File: config.mk
export PLATFORM = ihp-sg13g2
export DESIGN_NAME = playfield_lock_engine_flat
export DESIGN_NICKNAME = d
export VERILOG_FILES = /design/src/rtl/playfield_lock_engine_if.sv /design/src/rtl/playfield_lock_engine.sv /design/src/flat_wrapper.sv
export SDC_FILE = /design/constraint.sdc
export NUM_CORES = 1
export LEC_CHECK = 0
export BUFFER_PORTS_ARGS = -buffer_cell sg13g2_buf_4
export CORE_MARGIN = 24
export CORE_UTILIZATION = 45
export CTS_CLUSTER_SIZE = 8
export DETAILED_ROUTE_END_ITERATION = 16
export GPL_ROUTABILITY_DRIVEN = 0
export PLACE_DENSITY_LB_ADDON = 0.05
export SLEW_MARGIN = 0
export SYNTH_ARGS = -nofsm -noshare
export SYNTH_HDL_FRONTEND = slang
export SYNTH_SLANG_ARGS = --single-unit
File: constraint.sdc
create_clock -name clk -period 1.4 [get_ports clk]
set_clock_uncertainty 0.15 [all_clocks]
set_input_delay 0.07 -clock clk [delete_from_list [all_inputs] [get_ports clk]]
set_output_delay 0.07 -clock clk [all_outputs]
set_load 0.02 [all_outputs]
File: src/rtl/playfield_lock_engine_if.sv
// -----------------------------------------------------------------------------
// playfield_lock_engine_if
// Bundles the game-core / cell-memory signals of playfield_lock_engine.
//   master : game core + memory side (drives piece, request, hit and row flags)
//   slave  : the lock engine (drives outcome pulses, busy, memory writes,
//            row-collapse command and the cleared-line counter)
// Parameters must match the engine instance they are connected to.
// -----------------------------------------------------------------------------
interface playfield_lock_engine_if #(
    parameter int FIELD_H = 21,
    parameter int CELLS   = 4,
    parameter int COLOR_W = 3
);
    logic [5*CELLS-1:0] piece_x;
    logic [5*CELLS-1:0] piece_y;
    logic [COLOR_W-1:0] piece_color;
    logic               move_req;
    logic               move_intent;
    logic [CELLS-1:0]   hit_status;
    logic [FIELD_H-1:0] rowfull;

    logic               move_commit;
    logic               move_declined;
    logic               move_locked;
    logic               busy;
    logic               mem_wr_en;
    logic [4:0]         mem_wr_x;
    logic [4:0]         mem_wr_y;
    logic [COLOR_W-1:0] mem_wr_data;
    logic [FIELD_H-1:0] rowshift;
    logic [15:0]        lines_total;

    modport master (
        output piece_x, piece_y, piece_color, move_req, move_intent,
               hit_status, rowfull,
        input  move_commit, move_declined, move_locked, busy, mem_wr_en,
               mem_wr_x, mem_wr_y, mem_wr_data, rowshift, lines_total
    );

    modport slave (
        input  piece_x, piece_y, piece_color, move_req, move_intent,
               hit_status, rowfull,
        output move_commit, move_declined, move_locked, busy, mem_wr_en,
               mem_wr_x, mem_wr_y, mem_wr_data, rowshift, lines_total
    );
endinterface

File: src/rtl/playfield_lock_engine.sv
// -----------------------------------------------------------------------------
// playfield_lock_engine
// Playfield movement / lock controller between the game core and cell memory.
// After reset it paints the well border (left wall, floor, right wall), then
// arbitrates move requests using the memory's per-cell hit flags. A blocked
// gravity step commits the piece into memory one cell per cycle, one row up
// from the proposed position.
//
// Optional feature macro: LINE_CLEAR_EN
//   defined   : after a lock, full rows (floor excluded) are collapsed lowest
//               first via one-hot rowshift pulses and counted in lines_total.
//   undefined : lock goes straight to DONE, rowshift and lines_total are 0,
//               rowfull is ignored.
//
// Ports:
//   clk   : system clock
//   reset : asynchronous, active-low reset
//   bus   : playfield_lock_engine_if.slave (piece/request inputs, hit and
//           row flags, outcome pulses, busy, memory write port, rowshift,
//           lines_total). All outputs are registered.
// -----------------------------------------------------------------------------
module playfield_lock_engine #(
    parameter int FIELD_W    = 12,
    parameter int FIELD_H    = 21,
    parameter int CELLS      = 4,
    parameter int COLOR_W    = 3,
    parameter int SETTLE     = 12,
    parameter int WALL_COLOR = 6
) (
    input  logic                    clk,
    input  logic                    reset,
    playfield_lock_engine_if.slave  bus
);

    localparam int IDX_W = 6;
    localparam logic [COLOR_W-1:0] WALL = COLOR_W'(WALL_COLOR);

    typedef enum logic [3:0] {
        ST_INIT_L, ST_INIT_F, ST_INIT_R, ST_IDLE, ST_WAIT,
        ST_DECIDE, ST_LOCK, ST_SCAN, ST_SHIFT, ST_DONE
    } state_t;

`ifdef LINE_CLEAR_EN
    localparam state_t AFTER_LOCK = ST_SCAN;
`else
    localparam state_t AFTER_LOCK = ST_DONE;
`endif

    state_t               state_q, state_d;
    logic [IDX_W-1:0]     idx_q, idx_d;       // init position / lock cell index
    logic [7:0]           cnt_q, cnt_d;       // settle counter
    logic                 intent_q, intent_d;
    logic [5*CELLS-1:0]   px_q, px_d;
    logic [5*CELLS-1:0]   py_q, py_d;
    logic [COLOR_W-1:0]   color_q, color_d;

    logic                 commit_q, commit_d;
    logic                 declined_q, declined_d;
    logic                 locked_q, locked_d;
    logic                 busy_q, busy_d;
    logic                 wr_en_q, wr_en_d;
    logic [4:0]           wr_x_q, wr_x_d;
    logic [4:0]           wr_y_q, wr_y_d;
    logic [COLOR_W-1:0]   wr_data_q, wr_data_d;

    logic                 lock_wr;
    logic [4:0]           cell_x [CELLS];
    logic [4:0]           cell_y [CELLS];
    logic [4:0]           sel_x, sel_y;

    // Unpack the latched piece into per-cell coordinates.
    for (genvar gi = 0; gi < CELLS; gi++) begin : g_cell
        assign cell_x[gi] = px_q[5*gi +: 5];
        assign cell_y[gi] = py_q[5*gi +: 5];
    end

    always_comb begin
        sel_x = '0;
        sel_y = '0;
        for (int k = 0; k < CELLS; k++) begin
            if (idx_q == IDX_W'(k)) begin
                sel_x = cell_x[k];
                sel_y = cell_y[k];
            end
        end
    end

`ifdef LINE_CLEAR_EN
    localparam logic [FIELD_H-1:0] ROW_ONE = FIELD_H'(1);

    logic [4:0]           row_q, row_d;
    logic [FIELD_H-1:0]   rowshift_q, rowshift_d;
    logic [15:0]          lines_q, lines_d;
    logic                 full_any;
    logic [4:0]           full_row;

    // Lowest-numbered full row wins; the floor row never counts as full.
    always_comb begin
        full_any = 1'b0;
        full_row = '0;
        for (int r = FIELD_H - 2; r >= 0; r--) begin
            if (bus.rowfull[r]) begin
                full_any = 1'b1;
                full_row = 5'(r);
            end
        end
    end
`else
    logic unused_rowfull;
    assign unused_rowfull = ^bus.rowfull;
`endif

    always_comb begin
        state_d    = state_q;
        idx_d      = idx_q;
        cnt_d      = cnt_q;
        intent_d   = intent_q;
        px_d       = px_q;
        py_d       = py_q;
        color_d    = color_q;
        commit_d   = 1'b0;
        declined_d = 1'b0;
        locked_d   = 1'b0;
        // busy trails the state by one cycle so it drops the cycle after an
        // outcome pulse and after the last border write.
        busy_d     = (state_q != ST_IDLE);
        wr_en_d    = 1'b0;
        wr_x_d     = wr_x_q;
        wr_y_d     = wr_y_q;
        wr_data_d  = wr_data_q;
        lock_wr    = 1'b0;
`ifdef LINE_CLEAR_EN
        row_d      = row_q;
        rowshift_d = '0;
        lines_d    = lines_q;
`endif

        case (state_q)
            ST_INIT_L: begin
                wr_en_d   = 1'b1;
                wr_x_d    = 5'd0;
                wr_y_d    = idx_q[4:0];
                wr_data_d = WALL;
                if (idx_q == IDX_W'(FIELD_H - 1)) begin
                    idx_d   = '0;
                    state_d = ST_INIT_F;
                end else begin
                    idx_d = idx_q + IDX_W'(1);
                end
            end
            ST_INIT_F: begin
                wr_en_d   = 1'b1;
                wr_x_d    = idx_q[4:0];
                wr_y_d    = 5'(FIELD_H - 1);
                wr_data_d = WALL;
                if (idx_q == IDX_W'(FIELD_W - 1)) begin
                    idx_d   = '0;
                    state_d = ST_INIT_R;
                end else begin
                    idx_d = idx_q + IDX_W'(1);
                end
            end
            ST_INIT_R: begin
                wr_en_d   = 1'b1;
                wr_x_d    = 5'(FIELD_W - 1);
                wr_y_d    = idx_q[4:0];
                wr_data_d = WALL;
                if (idx_q == IDX_W'(FIELD_H - 1)) begin
                    idx_d   = '0;
                    state_d = ST_IDLE;
                end else begin
                    idx_d = idx_q + IDX_W'(1);
                end
            end
            ST_IDLE: begin
                if (bus.move_req) begin
                    intent_d = bus.move_intent;
                    px_d     = bus.piece_x;
                    py_d     = bus.piece_y;
                    color_d  = bus.piece_color;
                    idx_d    = '0;
                    cnt_d    = '0;
                    state_d  = ST_WAIT;
                end
            end
            ST_WAIT: begin
                if (cnt_q == 8'(SETTLE - 1)) begin
                    state_d = ST_DECIDE;
                end else begin
                    cnt_d = cnt_q + 8'd1;
                end
            end
            ST_DECIDE: begin
                if (bus.hit_status == '0) begin
                    commit_d = 1'b1;
                    state_d  = ST_IDLE;
                end else if (intent_q) begin
                    declined_d = 1'b1;
                    state_d    = ST_IDLE;
                end else begin
                    // Cell 0 is written on the decision edge so the lock
                    // writes follow the decision without a gap cycle.
                    lock_wr = 1'b1;
                end
            end
            ST_LOCK: begin
                lock_wr = 1'b1;
            end
`ifdef LINE_CLEAR_EN
            ST_SCAN: begin
                if (full_any) begin
                    row_d   = full_row;
                    cnt_d   = '0;
                    state_d = ST_SHIFT;
                end else begin
                    state_d = ST_DONE;
                end
            end
            ST_SHIFT: begin
                if (cnt_q == 8'd0) begin
                    rowshift_d = ROW_ONE << row_q;
                    if (lines_q != 16'hFFFF) begin
                        lines_d = lines_q + 16'd1;
                    end
                end
                // One command cycle plus SETTLE cycles for the memory to
                // collapse the row and refresh its full flags.
                if (cnt_q == 8'(SETTLE)) begin
                    state_d = ST_SCAN;
                end else begin
                    cnt_d = cnt_q + 8'd1;
                end
            end
`endif
            ST_DONE: begin
                locked_d = 1'b1;
                state_d  = ST_IDLE;
            end
            default: begin
                state_d = ST_IDLE;
            end
        endcase

        // Commit one cell one row above its blocked position; y = 0 wraps
        // to 31, which the memory ignores.
        if (lock_wr) begin
            wr_en_d   = 1'b1;
            wr_x_d    = sel_x;
            wr_y_d    = sel_y - 5'd1;
            wr_data_d = color_q;
            if (idx_q == IDX_W'(CELLS - 1)) begin
                idx_d   = '0;
                state_d = AFTER_LOCK;
            end else begin
                idx_d   = idx_q + IDX_W'(1);
                state_d = ST_LOCK;
            end
        end
    end

    always_ff @(posedge clk or negedge reset) begin
        if (!reset) begin
            state_q    <= ST_INIT_L;
            idx_q      <= '0;
            cnt_q      <= '0;
            intent_q   <= 1'b0;
            px_q       <= '0;
            py_q       <= '0;
            color_q    <= '0;
            commit_q   <= 1'b0;
            declined_q <= 1'b0;
            locked_q   <= 1'b0;
            busy_q     <= 1'b1;
            wr_en_q    <= 1'b0;
            wr_x_q     <= '0;
            wr_y_q     <= '0;
            wr_data_q  <= WALL;
        end else begin
            state_q    <= state_d;
            idx_q      <= idx_d;
            cnt_q      <= cnt_d;
            intent_q   <= intent_d;
            px_q       <= px_d;
            py_q       <= py_d;
            color_q    <= color_d;
            commit_q   <= commit_d;
            declined_q <= declined_d;
            locked_q   <= locked_d;
            busy_q     <= busy_d;
            wr_en_q    <= wr_en_d;
            wr_x_q     <= wr_x_d;
            wr_y_q     <= wr_y_d;
            wr_data_q  <= wr_data_d;
        end
    end

`ifdef LINE_CLEAR_EN
    always_ff @(posedge clk or negedge reset) begin
        if (!reset) begin
            row_q      <= '0;
            rowshift_q <= '0;
            lines_q    <= '0;
        end else begin
            row_q      <= row_d;
            rowshift_q <= rowshift_d;
            lines_q    <= lines_d;
        end
    end

    assign bus.rowshift    = rowshift_q;
    assign bus.lines_total = lines_q;
`else
    assign bus.rowshift    = '0;
    assign bus.lines_total = '0;
`endif

    assign bus.move_commit   = commit_q;
    assign bus.move_declined = declined_q;
    assign bus.move_locked   = locked_q;
    assign bus.busy          = busy_q;
    assign bus.mem_wr_en     = wr_en_q;
    assign bus.mem_wr_x      = wr_x_q;
    assign bus.mem_wr_y      = wr_y_q;
    assign bus.mem_wr_data   = wr_data_q;

endmodule

File: src/flat_wrapper.sv
// flat-port wrapper written by rule: the top's interface ports become plain ports
module playfield_lock_engine_flat 
#(
    parameter int FIELD_W    = 12,
    parameter int FIELD_H    = 21,
    parameter int CELLS      = 4,
    parameter int COLOR_W    = 3,
    parameter int SETTLE     = 12,
    parameter int WALL_COLOR = 6
)
  (clk, reset, bus_piece_x, bus_piece_y, bus_piece_color, bus_move_req, bus_move_intent, bus_hit_status, bus_rowfull, bus_move_commit, bus_move_declined, bus_move_locked, bus_busy, bus_mem_wr_en, bus_mem_wr_x, bus_mem_wr_y, bus_mem_wr_data, bus_rowshift, bus_lines_total);
  playfield_lock_engine_if #(.FIELD_H(FIELD_H), .CELLS(CELLS), .COLOR_W(COLOR_W)) bus_i ();
  input  logic clk;
  input  logic reset;
  input wire logic [$bits(bus_i.piece_x)-1:0] bus_piece_x;
  input wire logic [$bits(bus_i.piece_y)-1:0] bus_piece_y;
  input wire logic [$bits(bus_i.piece_color)-1:0] bus_piece_color;
  input wire logic [$bits(bus_i.move_req)-1:0] bus_move_req;
  input wire logic [$bits(bus_i.move_intent)-1:0] bus_move_intent;
  input wire logic [$bits(bus_i.hit_status)-1:0] bus_hit_status;
  input wire logic [$bits(bus_i.rowfull)-1:0] bus_rowfull;
  output wire logic [$bits(bus_i.move_commit)-1:0] bus_move_commit;
  output wire logic [$bits(bus_i.move_declined)-1:0] bus_move_declined;
  output wire logic [$bits(bus_i.move_locked)-1:0] bus_move_locked;
  output wire logic [$bits(bus_i.busy)-1:0] bus_busy;
  output wire logic [$bits(bus_i.mem_wr_en)-1:0] bus_mem_wr_en;
  output wire logic [$bits(bus_i.mem_wr_x)-1:0] bus_mem_wr_x;
  output wire logic [$bits(bus_i.mem_wr_y)-1:0] bus_mem_wr_y;
  output wire logic [$bits(bus_i.mem_wr_data)-1:0] bus_mem_wr_data;
  output wire logic [$bits(bus_i.rowshift)-1:0] bus_rowshift;
  output wire logic [$bits(bus_i.lines_total)-1:0] bus_lines_total;
  assign bus_i.piece_x = bus_piece_x;
  assign bus_i.piece_y = bus_piece_y;
  assign bus_i.piece_color = bus_piece_color;
  assign bus_i.move_req = bus_move_req;
  assign bus_i.move_intent = bus_move_intent;
  assign bus_i.hit_status = bus_hit_status;
  assign bus_i.rowfull = bus_rowfull;
  assign bus_move_commit = bus_i.move_commit;
  assign bus_move_declined = bus_i.move_declined;
  assign bus_move_locked = bus_i.move_locked;
  assign bus_busy = bus_i.busy;
  assign bus_mem_wr_en = bus_i.mem_wr_en;
  assign bus_mem_wr_x = bus_i.mem_wr_x;
  assign bus_mem_wr_y = bus_i.mem_wr_y;
  assign bus_mem_wr_data = bus_i.mem_wr_data;
  assign bus_rowshift = bus_i.rowshift;
  assign bus_lines_total = bus_i.lines_total;
  playfield_lock_engine #(.FIELD_W(FIELD_W), .FIELD_H(FIELD_H), .CELLS(CELLS), .COLOR_W(COLOR_W), .SETTLE(SETTLE), .WALL_COLOR(WALL_COLOR)) u_core (.clk(clk), .reset(reset), .bus(bus_i));
endmodule
==> metrics.sh, run 1 <==
CRITPATHLAUNCHTYPE='flop'
ROWS=33
POST_DP_CELL_AREA_SQ_MM=0.008952
LAYOUT-AREA-OVERHEAD-VS-SYNTH_PCT=36.35
P_LEAK_nW=450.9
RSZ_0062_RAISED_AFTER_GLOBAL_ROUTING='yes'
SETUP_VIOL=0
DRTANTENNAVIOLNETS=0
NUMBER_OF_GLOBAL_ROUTE_VIAS_BEFORE_REPAIR=3628
CTSHTREEMAXLEVEL=4
WL_PER_CELL_MICRONS=26.28
FAILING_CHECKS='fanout limit'
PERIOD_NEEDED_NS=1.356
HOLD_PATH.CLASS='in2reg'
YS_FF_LATCH=80
SYNTH.YOSYS.SEQ_AREA_SHARE=0.5210
HPWL_MICRONS=12410
TRITONCTS='built'
MAX-SLEW-MARGIN-REL=0.8928
ROUTED_WL_MICRONS=15770
MEAN_POST_SYNTH_CELL_AREA_SQ_UM=18.85
INITIAL_CORE_UTIL=0.4670
GRT_MAX_DEGREE=17
DRV_SLEW=0
CRIT_PATH_MAX_INCR_DELAY_NS=0.29
PRE_ANTENNA_DRT_ITERS=4
NUMPLACEDINSTANCES=525
TAPCELLCOUNT=0
TRITONCTS_BUFFER_COUNT=17
WORST-ENDPOINT-ARRIVAL_NS=1.42
FINAL_COMMON_CELL='dfrbpq_1'
SYNTHDOMINANTCELLAREASHARE=0.5210
ROUTE.METAL3.WL_MICRONS=7465
NETLIST_AREA_SQ_MM=0.007523
CP.REQUIRED_NS=1.47
POST-LAYOUT-TOTAL-POWER_W=0.004707
MOST_FREQUENT_CELLS_IN_THE_LAYOUT='dfrbpq_1, buf_4, buf_1'
BUFFER_PORTS.INSERTED=68
RESIDUAL_DRC_COUNT=0
DIEWIDTH_MICRONS=177.3
POST_SYNTH_MAIN_AREA_CONTRIBUTORS='dfrbpq_1, mux2_1, buf_1, o21ai_1, a22oi_1'
SYNTH_MUX_AREA_FRAC=0.1385
LAYOUT.NETS=674
CTSLONGESTPATHBUFFERS=2
DRT-METAL2-WL_MICRONS=8140
PIN_COUNT=127
DR_WL_METAL4_MICRONS=161
PEAKVDDDROP_uV=9766
GRT_ANTENNA_BEFORE_REPAIR=0
SYNTH.YOSYS.WARNINGS=1
PATH_BUF_INV=0
TIGHTESTPINTRANSITION_NS=0.2687
FINISH.INSTANCE_AREA_SQ_MM=0.01026
GRT_OVERFLOW=0
POSTSYNTHCELLCOUNT=399
GRT_PASS1_WL_MICRONS=24130
FANOUT_VIOLATIONS=1
SYNTH_CELL_TYPE_COUNT=39
FIRST_DRT_ITERATION_DRCS=108
STATUS='complete, but fails checks'
WORST-PATH-MAX-FANOUT=5
DOMINANT_COMBINATIONAL_CELL_FAMILY_BY_AREA_AFTER_SYNTHESIS='multiplexers'
FINALHOLDVIOLCOUNT=0
ROUTED_VIA_DENSITY=5.565
GRT_UTIL_ALL_LAYERS=0.06947
MIN_PERIOD_OVER_PERIOD=0.9683
TIMING.FMAX_MHz=737.7
WORSTPATHCELLLIST='mux4_1 > nor3_2 > a21oi_2 > xor2_1 > a221oi_1 > a21oi_1'
ANTENNA_CELLS=0
MAXCAPVIOLCOUNT=0
COREAREA_SQ_MM=0.01611
CTS.CLK_SLEW.WORST_PATHS_NS=0.03
FRACTION_OF_LAYOUT_INSTANCES_USING_A_DRIVE_STRENGTH_ABOVE_1=0.2250
NUM_VIAS=3339
CELL_TYPE_OF_THE_SLOWEST_STAGE_ON_THE_WORST_TIMING_PATH='mux4_1'
CTS_ROOT_BUFFER='buf_4'
CRIT_TYPE='reg2reg'
WORST_PATH_DOMINANT_CELL_FAMILY='compound AO/OA/AOI/OAI gates'
KIND_OF_END_POINT_OF_THE_CRITICAL_PATH='flop'
YOSYS.AREA_SHARE.SIMPLE=0.1257
DIE_AREA_SQ_MM=0.03143
CTS_SINKS=80
POWER_DENSITY_mW_PER_MM2=458.9
POST-SYNTH-TOP-AREA-CELL='dfrbpq_1'
WORSTSKEWPAIRLATENCY_NS=0.34
SYNTH_XOR_XNOR_AREA_SHARE=0.01930
FINISH.CELL_COUNT_WITHOUT_FILLERS=600
SYNTH-COMPOUND-AREA-SHARE=0.09905
DIE_HEIGHT_MICRONS=177.3
## stage by stage
stage	util	setup slack, ns	setup TNS [ns]	hold slack [ns]
after floorplan	-	0.05398	0	0.01557
after global placement	0.5558	-0.009573	-0.009573	0.08533
after detailed placement	0.5558	-0.01601	-0.01601	0.08575
after CTS	0.6302	0.02150	0	0.1109
after global routing	0.6368	-0.05103	-0.05103	0.1012
final	0.6368	0.04441	0	0.1243
## layer usage
metal	vias to the layer above	track usage	part of all wire
Metal1	1796	-	-
Metal5	-	0	0
Metal4	0	0.0004322	0.010
Metal2	1500	0.1618	0.52
Metal3	43	0.1199	0.47
## cell families after synthesis
| family | count (synthesis) |
|---|---|
| mux | 53 |
| compound gates | 72 |
| xor+xnor | 10 |
| buf+inv | 85 |
| other cells | 1 |
| simple gates | 98 |
| flops | 80 |
## flip-flops by register name, summed over array words and instances (netlist names)
signal and cells:
u_core.bus.mem_wr_data 3, u_core.bus.move_locked 1, u_core.bus.mem_wr_y 5, u_core.cnt_q 8, u_core.bus.mem_wr_x 5, u_core.bus.busy 1, u_core.bus.move_declined 1, u_core.color_q 3
u_core.state_q 4, u_core.bus.mem_wr_en 1, u_core.py_q 20, u_core.intent_q 1, u_core.px_q 20, u_core.bus.move_commit 1, u_core.idx_q 6
## power breakdown
part	switching [W]	internal [W]	total, W
clock network	0.000573	0.000861	0.00144
registers	0	0.00302	0.00302
logic	0.000106	0.000144	0.000250
total	0.000679	0.00403	0.00471
## path summary, 6_finish.rpt
kind,start,end,slack (ns),cells past startpoint
max,u_core.idx_q[0],u_core.bus.mem_wr_y[4],0.04,6
min,bus_hit_status[0],u_core.state_q[2],0.12,6
max reg2reg,u_core.idx_q[0],u_core.bus.mem_wr_y[4],0.04,6
min reg2reg,u_core.color_q[1],u_core.bus.mem_wr_data[1],0.13,1
max in group asynchronous,reset,u_core.bus.mem_wr_x[2],0.49,4
min in group asynchronous,reset,u_core.py_q[7],0.17,2
## synth_stat cells, drive strengths merged
master and instances:
nand2 18, xor2 4, a221oi 7, nand3b 3, inv 27, or2 4
buf 58, nand3 8, nand4 4, and2 4, a21oi 17, mux4 4
nor4 8, a22oi 18, tielo 1, dfrbpq 80, or3 2, nor2b 5
and4 1, nor3 10, a21o 4, nand2b 7, o21ai 26, or4 1
xnor2 6, and3 1, nor2 22, mux2 49
## worst min-delay path: stages
cell and delay (ns):
buf_4 0.07, nor4_2 0.05, buf_1 0.08, nor4_1 0.14
o21ai_1 0.08, a21oi_1 0.07
## timing repair
action | 4_1_cts | 5_1_grt
endpoints found under the hold margin | 62 | 0
hold buffers | 48 | 0
setup endpoints to repair | 4 | 44
setup buffers | 2 | 8
pin swaps | 1 | 9
gates resized for setup | 2 | 15
## final cells by class
| class | instances | area [sq um] |
|---|---|---|
| Sequential cell | 80 | 3926 |
| Clock buffer | 17 | 391.9 |
| Tie cell | 37 | 268.5 |
| Timing Repair Buffer | 206 | 2618 |
| Fill cell | 776 | 5850 |
| Inverter | 27 | 147.0 |
| Multi-Input combinational cell | 233 | 2905 |
Power figures use the tool's default switching activity.
==> run 2, diff against run 1 <==
Settings changed: ABC_CLOCK_PERIOD_IN_PS set to 1400, MAX_ROUTING_LAYER set to Metal4.
==> metrics.sh, run 2 (synthesized netlist as in run 1, its figures left out) <==
STATUS='complete, but fails checks'
DIE_AREA_SQ_MM=0.03143
LAYOUT.NETS=675
MAX-SLEW-MARGIN-REL=0.8916
CTS_ROOT_BUFFER='buf_4'
BUFFER_PORTS.INSERTED=68
TAPCELLCOUNT=0
CRIT_TYPE='reg2reg'
ROWS=33
INITIAL_CORE_UTIL=0.4670
WL_PER_CELL_MICRONS=26.28
DIEWIDTH_MICRONS=177.3
NUMBER_OF_GLOBAL_ROUTE_VIAS_BEFORE_REPAIR=3640
RESIDUAL_DRC_COUNT=0
CTSLONGESTPATHBUFFERS=2
DETAILEDPLACE.WORSTSLACK_NS=-0.01601
HOLD_PATH.CLASS='in2reg'
GRT_MAX_DEGREE=17
GRT_OVERFLOW=0
HPWL_MICRONS=12410
WORST-PATH-MAX-FANOUT=5
PERIOD_NEEDED_NS=1.360
FINAL_COMMON_CELL='dfrbpq_1'
POWER_DENSITY_mW_PER_MM2=458.7
FRACTION_OF_LAYOUT_INSTANCES_USING_A_DRIVE_STRENGTH_ABOVE_1=0.2263
KIND_OF_END_POINT_OF_THE_CRITICAL_PATH='flop'
ROUTED_VIA_DENSITY=5.569
NUM_VIAS=3347
GRT_PASS1_WL_MICRONS=24280
GRT_ANTENNA_BEFORE_REPAIR=0
WORSTSKEWPAIRLATENCY_NS=0.35
P_LEAK_nW=451.4
MIN_PERIOD_OVER_PERIOD=0.9712
CTS_SINKS=80
COREAREA_SQ_MM=0.01611
FIN_WS_NS=0.04026
NUM-FILL-CELLS=768
SETUP_VIOL=0
FANOUT_VIOLATIONS=1
WORSTPATHCELLLIST='buf_2 > buf_1 > nand4_1 > a22oi_1 > nor3_2 > buf_1 > nand2b_1 > a221oi_1'
CP_COMMON_CELL='buf_1'
MOST_FREQUENT_CELLS_IN_THE_LAYOUT='dfrbpq_1, buf_4, buf_1'
WORST-ENDPOINT-ARRIVAL_NS=1.42
DRTANTENNAVIOLNETS=0
LAYOUT-AREA-OVERHEAD-VS-SYNTH_PCT=36.56
POST-LAYOUT-TOTAL-POWER_W=0.004712
PATH_BUF_INV=3
CRIT_PATH_MAX_INCR_DELAY_NS=0.23
GRT_UTIL_ALL_LAYERS=0.09645
PEAKVDDDROP_uV=8465
CP.REQUIRED_NS=1.46
REG.LARGEST.LIST='u_core.px_q: 20 flops, u_core.py_q: 20 flops, u_core.cnt_q: 8 flops'
WORST-R2R-SETUP-SLACK_NS=0.04
PRE_ANTENNA_DRT_ITERS=4
TIMING.FMAX_MHz=735.4
PIN_COUNT=127
FINAL_UTIL=0.6378
WORST_PATH_DOMINANT_CELL_FAMILY='simple AND/OR/NAND/NOR gates'
FIRST_DRT_ITERATION_DRCS=142
CRITPATHLAUNCHTYPE='flop'
FAILING_CHECKS='fanout limit'
MAXCAPVIOLCOUNT=0
RSZ_0062_RAISED_AFTER_GLOBAL_ROUTING='yes'
TRITONCTS='built'
DRV_SLEW=0
FINALHOLDVIOLCOUNT=0
CTS.CLK_SLEW.WORST_PATHS_NS=0.04
CELL_TYPE_OF_THE_SLOWEST_STAGE_ON_THE_WORST_TIMING_PATH='dfrbpq_2'
FINAL.SETUP.TNS_NS=0
DIE_HEIGHT_MICRONS=177.3
CTSHTREEMAXLEVEL=4
ANTENNA_CELLS=0
TRITONCTS_BUFFER_COUNT=17
ROUTED_WL_MICRONS=15800
TIGHTESTPINTRANSITION_NS=0.2717
## run 2: stage by stage
| stage | hold slack, ns | cells | area, sq um |
|---|---|---|---|
| 2_1_floorplan | 0.01557 | 435 | 7784 |
| 3_3_place_gp | 0.08533 | 525 | 8952 |
| 3_5_place_dp | 0.08575 | 525 | 8952 |
| 4_1_cts | 0.1109 | 592 | 10150 |
| 5_1_grt | 0.09366 | 601 | 10270 |
| 6_report | 0.1216 | 601 | 10270 |
## run 2: cell type report
type                    instances  area [sq um]  share of cell area
tie cells                      37         268.5             0.02614
repair buffers                207          2618              0.2549
multi-input cells             233          2923              0.2845
flip-flops and latches         80          3923              0.3818
inverters                      27         148.8             0.01448
clock buffers                  17         391.9             0.03815
## run 2: per-layer routing
metal / routed length, microns / vias to the layer above / GRT usage
Metal1: - / 1799 / -
Metal2: 8160 / 1514 / 0.1635
Metal3: 7437 / 34 / 0.1189
Metal4: 197 / 0 / 0.0004322
Metal5: 0 / - / -
## run 2: path summary, 6_finish.rpt
kind / from / end / cells past startpoint
max in group asynchronous: reset / u_core.bus.mem_wr_x[2] / 4
min: bus_move_intent / u_core.intent_q / 4
max: u_core.idx_q[1] / u_core.state_q[1] / 8
min in group asynchronous: reset / u_core.py_q[7] / 2
min reg2reg: u_core.color_q[1] / u_core.bus.mem_wr_data[1] / 1
max reg2reg: u_core.idx_q[1] / u_core.state_q[1] / 8
## run 2: what timing repair did
action | 4_1_cts | 5_1_grt
hold buffers | 48 | 0
hold endpoints to repair | 62 | 0
cloned | 0 | 0
setup buffers | 2 | 9
pin swaps | 1 | 11
endpoints found under the setup margin | 4 | 43
resized for setup | 2 | 14
## run 2: worst min-delay path, stage by stage
cell	delay, ns
dlygate4sd3_1	0.36
buf_4	0.08
nand2_1	0.03
o21ai_1	0.04
## run 2: where the power goes
group | internal (W) | switching (W)
registers | 0.00302 | 0
logic | 0.000144 | 0.000106
clock network | 0.000862 | 0.000579
==> run 3, diff against run 2 <==
--- a/config.mk
+++ b/config.mk
@@ -6,4 +6,5 @@
 export NUM_CORES = 1
 export LEC_CHECK = 0
+export ABC_AREA = 1
 export ABC_CLOCK_PERIOD_IN_PS = 1400
 export BUFFER_PORTS_ARGS = -buffer_cell sg13g2_buf_4
--- a/constraint.sdc
+++ b/constraint.sdc
@@ -3,3 +3,3 @@
 set_input_delay 0.07 -clock clk [delete_from_list [all_inputs] [get_ports clk]]
 set_output_delay 0.07 -clock clk [all_outputs]
-set_load 0.02 [all_outputs]
+set_load 0.05 [all_outputs]
==> metrics.sh, run 3 <==
CTS.CLK_SLEW.WORST_PATHS_NS=0.03
DETAILEDPLACE.WORSTSLACK_NS=-0.02868
CRITPATHLAUNCHTYPE='flop'
POST-LAYOUT-TOTAL-POWER_W=0.009708
CELL_TYPE_OF_THE_SLOWEST_STAGE_ON_THE_WORST_TIMING_PATH='dfrbpq_2'
PRE_ANTENNA_DRT_ITERS=4
RESIDUAL_DRC_COUNT=0
RSZ_0062_RAISED_AFTER_GLOBAL_ROUTING='yes'
FAILING_CHECKS='fanout limit'
SYNTH-COMPOUND-AREA-SHARE=0.08203
NUM-FILL-CELLS=732
SYNTH_XOR_XNOR_AREA_SHARE=0.006061
GRT_UTIL_ALL_LAYERS=0.09633
HPWL_MICRONS=12140
CTS_SINKS=80
SYNTHDOMINANTCELLAREASHARE=0.5455
DIE_AREA_SQ_MM=0.03040
YOSYS.AREA_SHARE.SIMPLE=0.1929
MAXCAPVIOLCOUNT=0
FIRST_DRT_ITERATION_DRCS=145
SYNTH.YOSYS.WARNINGS=1
KIND_OF_END_POINT_OF_THE_CRITICAL_PATH='flop'
INITIAL_CORE_UTIL=0.4705
CTSHTREEMAXLEVEL=4
POSTSYNTHCELLCOUNT=434
SYNTH_COMMONEST_CELLS='dfrbpq_1, nand2_1, inv_1'
DRV_SLEW=0
CTS_ROOT_BUFFER='buf_4'
WL_PER_CELL_MICRONS=24.59
MIN_PERIOD_OVER_PERIOD=0.9767
SETUP_VIOL=0
PIN_COUNT=127
COREAREA_SQ_MM=0.01527
DOMINANT_COMBINATIONAL_CELL_FAMILY_BY_AREA_AFTER_SYNTHESIS='simple AND/OR/NAND/NOR gates'
POST_SYNTH_MAIN_AREA_CONTRIBUTORS='dfrbpq_1, mux2_1, nand2_1, buf_1, o21ai_1'
FANOUT_VIOLATIONS=1
SYNTH_MUX_AREA_FRAC=0.08586
NUMPLACEDINSTANCES=556
CRIT_PATH_MAX_INCR_DELAY_NS=0.19
WORST_PATH_DOMINANT_CELL_FAMILY='simple AND/OR/NAND/NOR gates'
WORSTPATHCELLLIST='nor2_2 > nand2_2 > buf_8 > nor3_1 > nor2_2 > nand2_2 > buf_1 > xnor2_1 > a22oi_1 > o21ai_1'
FINALHOLDVIOLCOUNT=0
ROWS=32
SYNTH.YOSYS.SEQ_AREA_SHARE=0.5455
NUMBER_OF_GLOBAL_ROUTE_VIAS_BEFORE_REPAIR=3603
NUM_VIAS=3312
GRT_OVERFLOW=0
PERIOD_NEEDED_NS=1.367
POST-SYNTH-TOP-AREA-CELL='dfrbpq_1'
ROUTED_VIA_DENSITY=5.224
REG.LARGEST.LIST='u_core.px_q: 20 flops, u_core.py_q: 20 flops, u_core.cnt_q: 8 flops'
YS_FF_LATCH=80
FRACTION_OF_LAYOUT_INSTANCES_USING_A_DRIVE_STRENGTH_ABOVE_1=0.2492
DIE_HEIGHT_MICRONS=174.4
FIN_WS_NS=0.03263
TIGHTESTPINTRANSITION_NS=0.1999
BUFFER_PORTS.INSERTED=68
NETLIST_AREA_SQ_MM=0.007185
STATUS='complete, but fails checks'
TIMING.FMAX_MHz=731.3
SYNTH_CELL_TYPE_COUNT=28
ANTENNA_CELLS=0
WORSTSKEWPAIRLATENCY_NS=0.33
MOST_FREQUENT_CELLS_IN_THE_LAYOUT='buf_4, dfrbpq_1, buf_1'
ROUTED_WL_MICRONS=15590
CTSLONGESTPATHBUFFERS=2
LAYOUT-AREA-OVERHEAD-VS-SYNTH_PCT=39.07
LAYOUT.NETS=708
DRTANTENNAVIOLNETS=0
HOLD_PATH.CLASS='reg2reg'
WORST-ENDPOINT-ARRIVAL_NS=1.42
MOST_USED_FLIP_FLOP_CELL_AFTER_SYNTHESIS='dfrbpq_1'
PEAKVDDDROP_uV=14860
P_LEAK_nW=414.3
WORST-PATH-MAX-FANOUT=8
DIEWIDTH_MICRONS=174.4
GRT_ANTENNA_BEFORE_REPAIR=0
CRIT_TYPE='reg2reg'
GRT_MAX_DEGREE=17
MAX-SLEW-MARGIN-REL=0.9203
CP.REQUIRED_NS=1.45
POWER_DENSITY_mW_PER_MM2=971.6
TRITONCTS='built'
FINISH.CELL_COUNT_WITHOUT_FILLERS=634
GRT_PASS1_WL_MICRONS=24000
CELL_WITH_THE_MOST_INSTANCES_AFTER_SYNTHESIS='dfrbpq_1'
TAPCELLCOUNT=0
TRITONCTS_BUFFER_COUNT=17
MEAN_POST_SYNTH_CELL_AREA_SQ_UM=16.56
PATH_BUF_INV=2
## run 3: area by class of cell
type | count | area [sq um] | area share
Clock buffer | 17 | 391.9 | 0.03922
Multi-Input combinational cell | 261 | 2694 | 0.2697
Sequential cell | 80 | 3928 | 0.3931
Timing Repair Buffer | 193 | 2442 | 0.2444
Tie cell | 37 | 268.5 | 0.02687
Inverter | 46 | 266.7 | 0.02669
## run 3: logic make-up (layout without fill, tap and decap cells)
family / after synthesis / count (layout)
other: 1 / 37
DFF: 80 / 80
AOI/OAI and AO/OA: 60 / 60
xor gates and xnor gates: 3 / 3
muxes: 34 / 34
and+or+nand+nor: 164 / 164
buffers and inverters: 92 / 256
## run 3: worst register-to-register path, delay by kind of cell, from the launching register on
kind,cells,stage delay [ns]
AND/OR/NAND/NOR,5,0.42
flip-flops,1,0.19
XOR/XNOR,1,0.12
AO/OA/AOI/OAI,2,0.19
buffers and inverters,2,0.18
## run 3: report_power, final
group          switching (W)  internal [W]
sequential          0.000330       0.00443
clock               0.000576      0.000860
combinational        0.00195       0.00156
## run 3: through the flow
stage / hold slack (ns) / cell area (sq um) / utilization / setup TNS, ns
final: 0.1294 / 9992 / 0.6543 / 0
after global routing: 0.1285 / 9992 / 0.6543 / -0.2654
after CTS: 0.1314 / 9827 / 0.6435 / 0
after detailed placement: 0.1062 / 8637 / 0.5656 / -0.03946
after global placement: 0.1014 / 8637 / 0.5656 / 0
after floorplan: 0.01701 / 7446 / - / 0
## run 3: path summary, 6_finish.rpt
| check | end | cells after the start | slack [ns] | start |
|---|---|---|---|---|
| worst max-delay path | u_core.bus.mem_wr_y[1] | 10 | 0.03 | u_core.idx_q[5] |
| worst min-delay path | u_core.bus.move_declined | 1 | 0.13 | u_core.intent_q |
| worst max register to register | u_core.bus.mem_wr_y[1] | 10 | 0.03 | u_core.idx_q[5] |
| worst min register to register | u_core.bus.move_declined | 1 | 0.13 | u_core.intent_q |
| max in group asynchronous | u_core.py_q[6] | 4 | 0.49 | reset |
| min in group asynchronous | u_core.color_q[0] | 2 | 0.16 | reset |
## run 3: what timing repair did
action / 4_1_cts / 5_1_grt
gates cloned: 0 / 0
endpoints found under the setup margin: 4 / 21
resized for setup: 2 / 24
endpoints found under the hold margin: 65 / 0
hold buffers: 48 / 0
pin swaps: 1 / 32
setup buffers: 1 / 13
## run 3: layer usage
metal	share of wire	global-route usage	wire, microns
Metal2	0.52	0.1653	8108
Metal3	0.46	0.1177	7227
Metal4	0.016	0	255
Metal5	0	-	0
